$ cat src/rtl/adder_operand_loader.sv
// rtl/adder_operand_loader.sv - debounced two-press operand capture with valid/ready output
module adder_operand_loader #(
    parameter  int WIDTH     = 4,
    parameter  int DB_CYCLES = 500000,
    localparam int CNT_W     = $clog2(DB_CYCLES) + 1
) (
    input  logic             clk,
    input  logic             rst_n,
    input  logic [WIDTH-1:0] sw_data,
    input  logic             sw_cin,
    input  logic             key_load_n,
    output logic [WIDTH-1:0] op_a,
    output logic [WIDTH-1:0] op_b,
    output logic             op_cin,
    output logic             out_valid,
    input  logic             out_ready,
    output logic [1:0]       phase
);

    localparam logic [CNT_W-1:0] CNT_MAX = CNT_W'(DB_CYCLES - 1);

    typedef enum logic [1:0] {
        WAIT_A = 2'b00,
        WAIT_B = 2'b01,
        READY  = 2'b10
    } state_t;

    state_t            state_q, state_d;
    logic [1:0]        sync_q, sync_d;
    logic              db_q, db_d;
    logic [CNT_W-1:0]  cnt_q, cnt_d;
    logic [WIDTH-1:0]  op_a_q, op_a_d;
    logic [WIDTH-1:0]  op_b_q, op_b_d;
    logic              op_cin_q, op_cin_d;
    logic              out_valid_q, out_valid_d;
    logic              s2;
    logic              press_evt;

    assign s2 = sync_q[1];

    // Only a debounced high-to-low transition is an event; releases are silent.
    assign press_evt = !s2 && db_q && (cnt_q == CNT_MAX);

    always_comb begin
        sync_d = {sync_q[0], key_load_n};
        db_d   = db_q;
        cnt_d  = cnt_q;
        if (s2 == db_q) begin
            cnt_d = '0;
        end else if (cnt_q == CNT_MAX) begin
            db_d  = s2;
            cnt_d = '0;
        end else begin
            cnt_d = cnt_q + 1'b1;
        end
    end

    always_comb begin
        state_d     = state_q;
        op_a_d      = op_a_q;
        op_b_d      = op_b_q;
        op_cin_d    = op_cin_q;
        out_valid_d = out_valid_q;
        case (state_q)
            WAIT_A: begin
                if (press_evt) begin
                    op_a_d  = sw_data;
                    state_d = WAIT_B;
                end
            end
            WAIT_B: begin
                if (press_evt) begin
                    op_b_d      = sw_data;
                    op_cin_d    = sw_cin;
                    out_valid_d = 1'b1;
                    state_d     = READY;
                end
            end
            READY: begin
                if (out_ready) begin
                    out_valid_d = 1'b0;
                    state_d     = WAIT_A;
                end
            end
            default: begin
                out_valid_d = 1'b0;
                state_d     = WAIT_A;
            end
        endcase
    end

    always_ff @(posedge clk or negedge rst_n) begin
        if (!rst_n) begin
            sync_q      <= 2'b11;
            db_q        <= 1'b1;
            cnt_q       <= '0;
            state_q     <= WAIT_A;
            op_a_q      <= '0;
            op_b_q      <= '0;
            op_cin_q    <= 1'b0;
            out_valid_q <= 1'b0;
        end else begin
            sync_q      <= sync_d;
            db_q        <= db_d;
            cnt_q       <= cnt_d;
            state_q     <= state_d;
            op_a_q      <= op_a_d;
            op_b_q      <= op_b_d;
            op_cin_q    <= op_cin_d;
            out_valid_q <= out_valid_d;
        end
    end

    assign op_a      = op_a_q;
    assign op_b      = op_b_q;
    assign op_cin    = op_cin_q;
    assign out_valid = out_valid_q;
    assign phase     = state_q;

endmodule

$ cat config.mk
export PLATFORM = asap7
export DESIGN_NAME = adder_operand_loader
export DESIGN_NICKNAME = d
export VERILOG_FILES = /design/src/rtl/adder_operand_loader.sv
export SDC_FILE = /design/constraint.sdc
export NUM_CORES = 1
export LEC_CHECK = 0
export BUFFER_PORTS_ARGS = -buffer_cell BUFx2_ASAP7_75t_R
export CAP_MARGIN = 0
export CORE_MARGIN = 1
export CORE_UTILIZATION = 55
export CORNER = WC
export DETAILED_ROUTE_END_ITERATION = 10
export GPL_TIMING_DRIVEN = 0
export HOLD_SLACK_MARGIN = 15.0
export PLACE_DENSITY = 0.74
export SETUP_SLACK_MARGIN = 10.0
export SLEW_MARGIN = 15
export SYNTH_ARGS = -nofsm -noshare
export SYNTH_HDL_FRONTEND = slang
export SYNTH_SLANG_ARGS = --single-unit
$ cat constraint.sdc
# times in ps, capacitances in fF
create_clock -name clk -period 1095 [get_ports clk]
set_input_delay 219 -clock clk [delete_from_list [all_inputs] [get_ports clk]]
set_output_delay 219 -clock clk [all_outputs]
set_load 2 [all_outputs]
==> metrics.yaml, run 1 <==
final_layout:
  finish.cell_count_without_fillers: 275
  n_fill_cell: 218
  ff_latch_area_um2: 13.3
  syn_to_final_growth_pct: 19.1
  nets: 237
  multiInputGateArea_um2: 9.89
  antennaDiodeCount: 0
  drive_gt1_share_pct: 28.2
status:
  outcome: "finished, final reports clean"
cts:
  insertion_delay_ps: 74
  cts_resized: 0
  cts_setup_buffers: 0
  numCtsBuffers: 5
  cts.sinks: 35
  postCtsHoldBufs: 0
  clockRootBuffer: "BUFx2"
  cts_tree: "done"
  clkTransAtPathRegs_ps: 45
  cts_max_path_buffers: 2
  clock_tree.htree_level_count: 2
placed_design:
  pre_cts_slack_ps: 549
  place_hpwl_um: 308
  place_congestion: 0.508
  dpl.cell_count: 269
  io_buffers: 20
timing:
  clock.fmax_ghz: 1.78
  setup_ws_ps: 532
  worst_slew_pin_slew_ps: 237
  setup_viol: 0
  fin_tns_setup_ps: 0
  skew_ps: 7.43
  min_period_over_period_pct: 51.4
  fin_crit_ps: 563
  hold_viol: 0
  slew_violations: 0
  relSlewSlack_pct: 26.1
  rsz0062_at_grt: "no"
critical_path:
  cp-start-kind: "flop"
  crit_chain: "OR5x1 > BUFx6f > OR5x1 > BUFx3 > OR4x1 > NAND2x1 > OA211x2 > BUFx6f"
  cp.required_ps: 1143
  crit_arrival_ps: 611
  critPathCaptureType: "flop"
  critical_path_class: "flop to flop"
  cp_max_fo: 9
  cpPeakStageDelay_ps: 126
  cp_slowest_cell: "DFFASRHQNx1"
yosys:
  synthAdderAreaFrac_pct: 0
  synth.avg_cell_area_um2: 0.150
  synth_xor_area_share_pct: 2.57
  synth_area_leader_cell: "DFFASRHQNx1"
  seq_area_frac_synth_pct: 53.1
  synth_seq_cells: 35
  netlist_top_cells_area: "DFFASRHQNx1 (53%), NAND2x1 (9.1%), AND3x1 (6.0%), OA21x2 (4.5%), OR3x1 (3.9%)"
  synthSimpleGateAreaFrac_pct: 29.2
  synth_flop_cell: "DFFASRHQNx1"
  synth_compound_area_share_pct: 7.76
  syn_area_um2: 25.0
  synth_top_area_share_pct: 53.1
  synth_comb_area_leader: "simple AND/OR/NAND/NOR gates"
  postSynthCellCount: 167
  yosysUniqueCellTypes: 18
  async_reset_ff_share_pct: 100
  yosys_warnings: 1
routing:
  drt-initial-drc-count: 5
  routed_wl_um: 413
  wire_per_inst_um: 1.50
  route.layer.m2.wl_um: 145
  dr_wl_m3_um: 210
  vias: 1682
  drc_errors: 0
  wl_m4_um: 40
  ant_nets: 0
  via_per_inst: 6.12
  firstDrtPassIters: 2
global_route:
  grt_usage_pct: 7.28
  grt_pass1_wl_um: 710
  grt_pass1_vias: 1587
  grt_max_degree: 36
  grt_overflow: 0
worst_hold_path:
  hold_path.class: "flop to flop"
flow_run:
  drv_cap: 0
die:
  coreArea_um2: 43.4
  io_pins: 21
  rows: 24
  fp.dieW_um: 8.74
  dieArea_um2: 76.4
  start_util_pct: 57.6
  fp.dieH_um: 8.74
pwr:
  p_leak_nw: 311
  ir_worst_vdd_mv: 0.329
  p_per_area_nw_per_um2: 1120
==> per-layer routing <==
| layer | track usage, % | share of wire [%] | vias up |
|---|---|---|---|
| M7 | 0 | 0 | - |
| M2 | 15.1 | 35 | 912 |
| M3 | 14.9 | 51 | 109 |
| M1 | - | - | 639 |
| M5 | 2.86 | 4.1 | 0 |
| M4 | 2.79 | 9.7 | 22 |
| M6 | 0 | 0 | 0 |
==> state kept, by name, summed over array words and instances, names as in the netlist <==
register and flops:
sync_q 2, phase 2, out_valid 1, cnt_q 20, op_cin 1, op_b 4, op_a 4, db_q 1
==> through the flow <==
step,util (%),power (mW),area [um2],hold slack (ps)
final,68.6,0.0332,29.8,59.1
after global routing,68.6,0.0345,29.8,63.8
after CTS,68.6,0.0335,29.8,60.4
after detailed placement,67.6,0.0210,29.3,69.5
after global placement,67.6,0.0210,29.3,69.3
after floorplan,-,0.0198,26.5,67.2
==> layout by cell type, fill, tap and decap left out <==
cell type,Yosys,layout
AND2x2,3,3
AND3x1,17,17
BUFx2,6,32
BUFx3,1,1
BUFx6f,3,3
DFFASRHQNx1,35,35
INVx1,19,19
NAND2x1,26,26
OA211x2,2,2
OA21x2,11,11
OAI21x1,5,5
OR2x2,8,8
OR3x1,11,11
OR4x1,9,9
OR5x1,6,6
TIEHIx1,1,35
XNOR2x2,1,1
XOR2x2,3,3
==> report_power, final <==
group          internal, mW  switching (mW)  total, mW
clock               0.00435         0.00838     0.0127
combinational      0.000836         0.00183    0.00291
sequential           0.0172        0.000332     0.0176
==> cells in the mapped netlist, types with 2 or more instances <==
cell         number
INVx1            19
NAND2x1          26
BUFx6f            3
AND2x2            3
OR2x2             8
OA211x2           2
XOR2x2            3
OR3x1            11
OA21x2           11
AND3x1           17
DFFASRHQNx1      35
OAI21x1           5
OR5x1             6
OR4x1             9
BUFx2             6
==> worst max-delay path: cells and delay by family (launching register included) <==
| family | cells | cell delay, ps |
|---|---|---|
| AO/OA/AOI/OAI | 1 | 46 |
| flip-flops | 1 | 126 |
| AND/OR/NAND/NOR | 4 | 260 |
| buffers and inverters | 3 | 102 |
==> area by class of cell <==
class / count / share of cell area, %
flip-flops and latches: 35 / 44.6
well taps: 48 / 4.70
inverters: 19 / 2.79
tie cells: 35 / 5.14
plain buffers: 10 / 3.23
multi-input cells: 102 / 33.2
clock buffers: 6 / 1.47
repair buffers: 20 / 4.90
==> final timing paths <==
check	start	endpoint	slack, ps	cells past startpoint
max	cnt_q[0]	cnt_q[17]	532	8
min	sync_q[0]	sync_q[1]	59	1
min reg2reg	sync_q[0]	sync_q[1]	59	1
max reg2reg	cnt_q[0]	cnt_q[17]	532	8
min in group asynchronous	rst_n	out_valid	182	1
max in group asynchronous	rst_n	sync_q[0]	800	1
==> cell families after synthesis <==
| logic type | count (synthesis) |
|---|---|
| other cells | 1 |
| flops | 35 |
| buf+inv | 29 |
| xor+xnor | 4 |
| compound gates | 18 |
| simple gates | 80 |
(Power assumes the default switching activity.)
==> run 2, diff against run 1 <==
==> constraint.sdc (replaced) <==
# times in ps, capacitances in fF
create_clock -name clk -period 575 [get_ports clk]
set_input_delay 115 -clock clk [delete_from_list [all_inputs] [get_ports clk]]
set_output_delay 115 -clock clk [all_outputs]
set_load 2 [all_outputs]
==> run 2 against run 1 <==
Against the previous run: final area rose by 0.98%; routed wire length is 0.24% higher; register-to-register slack worse by 510 ps; hold slack lost 22 ps; utilization increased by 0.67 points; combinational power rose by 110%; setup slack lost 510 ps; critical path depth is the same; final cell count rose by 1.5%; maximum frequency up 2.7%; critical path type unchanged; largest power group unchanged.
==> metrics.yaml, run 2 (synthesis results as in run 1) <==
timing:
  whs_ps: 36.7  # was 59.1 ps
  slew_violations: 0  # unchanged
  hold_viol: 0  # unchanged
  fin_tns_setup_ps: 0  # unchanged
  clock.fmax_ghz: 1.82  # was 1.78 GHz
  setup_viol: 0  # unchanged
  worst_slew_pin_slew_ps: 237  # about the same
  min_period_over_period_pct: 95.4  # was 51.4%
  fin_crit_ps: 548  # was 563 ps
  rsz0062_at_grt: "no"  # unchanged
  skew_ps: 7.42  # was 7.43 ps
  relSlewSlack_pct: 26.1  # about the same
critical_path:
  cpPeakStageDelay_ps: 117  # was 126 ps
  cp_max_fo: 9  # unchanged
  cp.required_ps: 623  # was 1143 ps
  cp_slowest_cell: "DFFASRHQNx1"  # unchanged
  crit_chain: "OR5x1 > BUFx6f > OR5x1 > BUFx3 > OR4x1 > NAND2x1 > OA211x2 > BUFx6f"  # unchanged
  critPathCaptureType: "flop"  # unchanged
  cp-start-kind: "flop"  # unchanged
  crit_arrival_ps: 596  # was 611 ps
  critical_path_class: "flop to flop"  # unchanged
final_layout:
  final_common_cell: "BUFx2"
  multiInputGateArea_um2: 9.89  # unchanged
  syn_to_final_growth_pct: 20.3  # was 19.1%
  antennaDiodeCount: 0  # unchanged
  layout_common_cells: "BUFx2 (36), DFFASRHQNx1 (35), TIEHIx1 (35), NAND2x1 (26), INVx1 (19)"  # was DFFASRHQNx1 (35), TIEHIx1 (35), BUFx2 (32), NAND2x1 (26), INVx1 (19)
  largest-register: "cnt_q"  # unchanged
  largest_register_ffs: 20  # unchanged
  n_fill_cell: 217  # was 218
  stdcell_area_um2: 30.1  # was 29.8 um2
  fin_util_pct: 69.3  # was 68.6%
  nets: 241  # was 237
  drive_gt1_share_pct: 29.4  # was 28.2%
  ff_latch_area_um2: 13.3  # unchanged
routing:
  top_layer_used: "M5"  # unchanged
  dr_wl_m3_um: 209  # was 210 um
  routed_wl_um: 414  # was 413 um
  route.layer.m2.wl_um: 147  # was 145 um
  firstDrtPassIters: 3  # was 2
  drc_errors: 0  # unchanged
  ant_nets: 0  # unchanged
  wl_m4_um: 41  # was 40 um
  via_per_inst: 6.04  # was 6.12
  vias: 1684  # was 1,682
  drt-initial-drc-count: 5  # unchanged
  wire_per_inst_um: 1.48  # was 1.50 um
die:
  io_pins: 21  # unchanged
  dieArea_um2: 76.4  # unchanged
  fp.dieW_um: 8.74  # unchanged
  fp.dieH_um: 8.74  # unchanged
  rows: 24  # unchanged
  coreArea_um2: 43.4  # unchanged
  start_util_pct: 57.6  # unchanged
cts:
  insertion_delay_ps: 74  # about the same
  postCtsHoldBufs: 0  # unchanged
  cts_max_path_buffers: 2  # unchanged
  cts_resized: 0  # unchanged
  clock_tree.htree_level_count: 2  # unchanged
  numCtsBuffers: 5  # unchanged
  cts_setup_buffers: 0  # unchanged
  clockRootBuffer: "BUFx2"  # unchanged
  cts_tree: "done"  # unchanged
  clkTransAtPathRegs_ps: 43  # was 45 ps
  cts.sinks: 35  # unchanged
worst_hold_path:
  hold_path.class: "input port to flop"  # was flop to flop
status:
  outcome: "finished, final reports clean"  # unchanged
pwr:
  ir_worst_vdd_mv: 0.628  # was 0.329 mV
  p_per_area_nw_per_um2: 2120  # was 1120 nW/um2
  total_power_uw: 63.6  # was 33.2 uW
  p_leak_nw: 315  # was 311 nW
global_route:
  grt_pass1_wl_um: 710  # unchanged
  grt_overflow: 0  # unchanged
  grt_usage_pct: 7.28  # unchanged
  grt_max_degree: 36  # unchanged
  grt_pass1_vias: 1587  # unchanged
placed_design:
  place_hpwl_um: 308  # unchanged
  place_area_um2: 29.3  # unchanged
  io_buffers: 20  # unchanged
  place_congestion: 0.508  # unchanged
flow_run:
  drv_cap: 0  # unchanged
[run 2: per-stage QoR]
step | worst slack, ps | std cells
after global placement | 31.1 | 269
final | 26.7 | 279
after CTS | 13.8 | 275
after floorplan | 50.3 | 201
after detailed placement | 28.8 | 269
after global routing | 14.3 | 279
[run 2: critical path, delay by kind of cell (launching register included)]
kind / cells / cell delay [ps]
flops: 1 / 117
buf+inv: 3 / 102
compound gates: 1 / 46
simple gates: 4 / 255
[run 2: final timing paths]
kind	start	to	slack, ps	cells past startpoint
max	cnt_q[2]	cnt_q[17]	27	8
min	key_load_n	sync_q[0]	37	1
max reg2reg	cnt_q[2]	cnt_q[17]	27	8
min reg2reg	sync_q[0]	sync_q[1]	59	1
max in group asynchronous	rst_n	sync_q[0]	384	1
min in group asynchronous	rst_n	out_valid	79	1
[run 2: layout make-up]
type | count | share of cell area [%]
plain buffers | 10 | 3.20
clock buffers | 6 | 1.45
inverters | 19 | 2.76
multi-input cells | 102 | 32.9
flip-flops and latches | 35 | 44.1
well taps | 48 | 4.66
tie cells | 35 | 5.09
repair buffers | 24 | 5.82
[run 2: layer usage]
metal | global-route usage, % | up-vias
M7 | 0 | -
M6 | 0 | 0
M5 | 2.86 | 0
M4 | 2.79 | 19
M3 | 14.9 | 99
M2 | 15.1 | 919
M1 | - | 647
[run 2: where the power goes]
group | leakage, nW | internal [mW] | switching, mW
Clock | 5.66 | 0.00828 | 0.0159
Combinational | 243 | 0.00204 | 0.00386
Sequential | 66.2 | 0.0327 | 0.000421
Total | 315 | 0.0431 | 0.0202
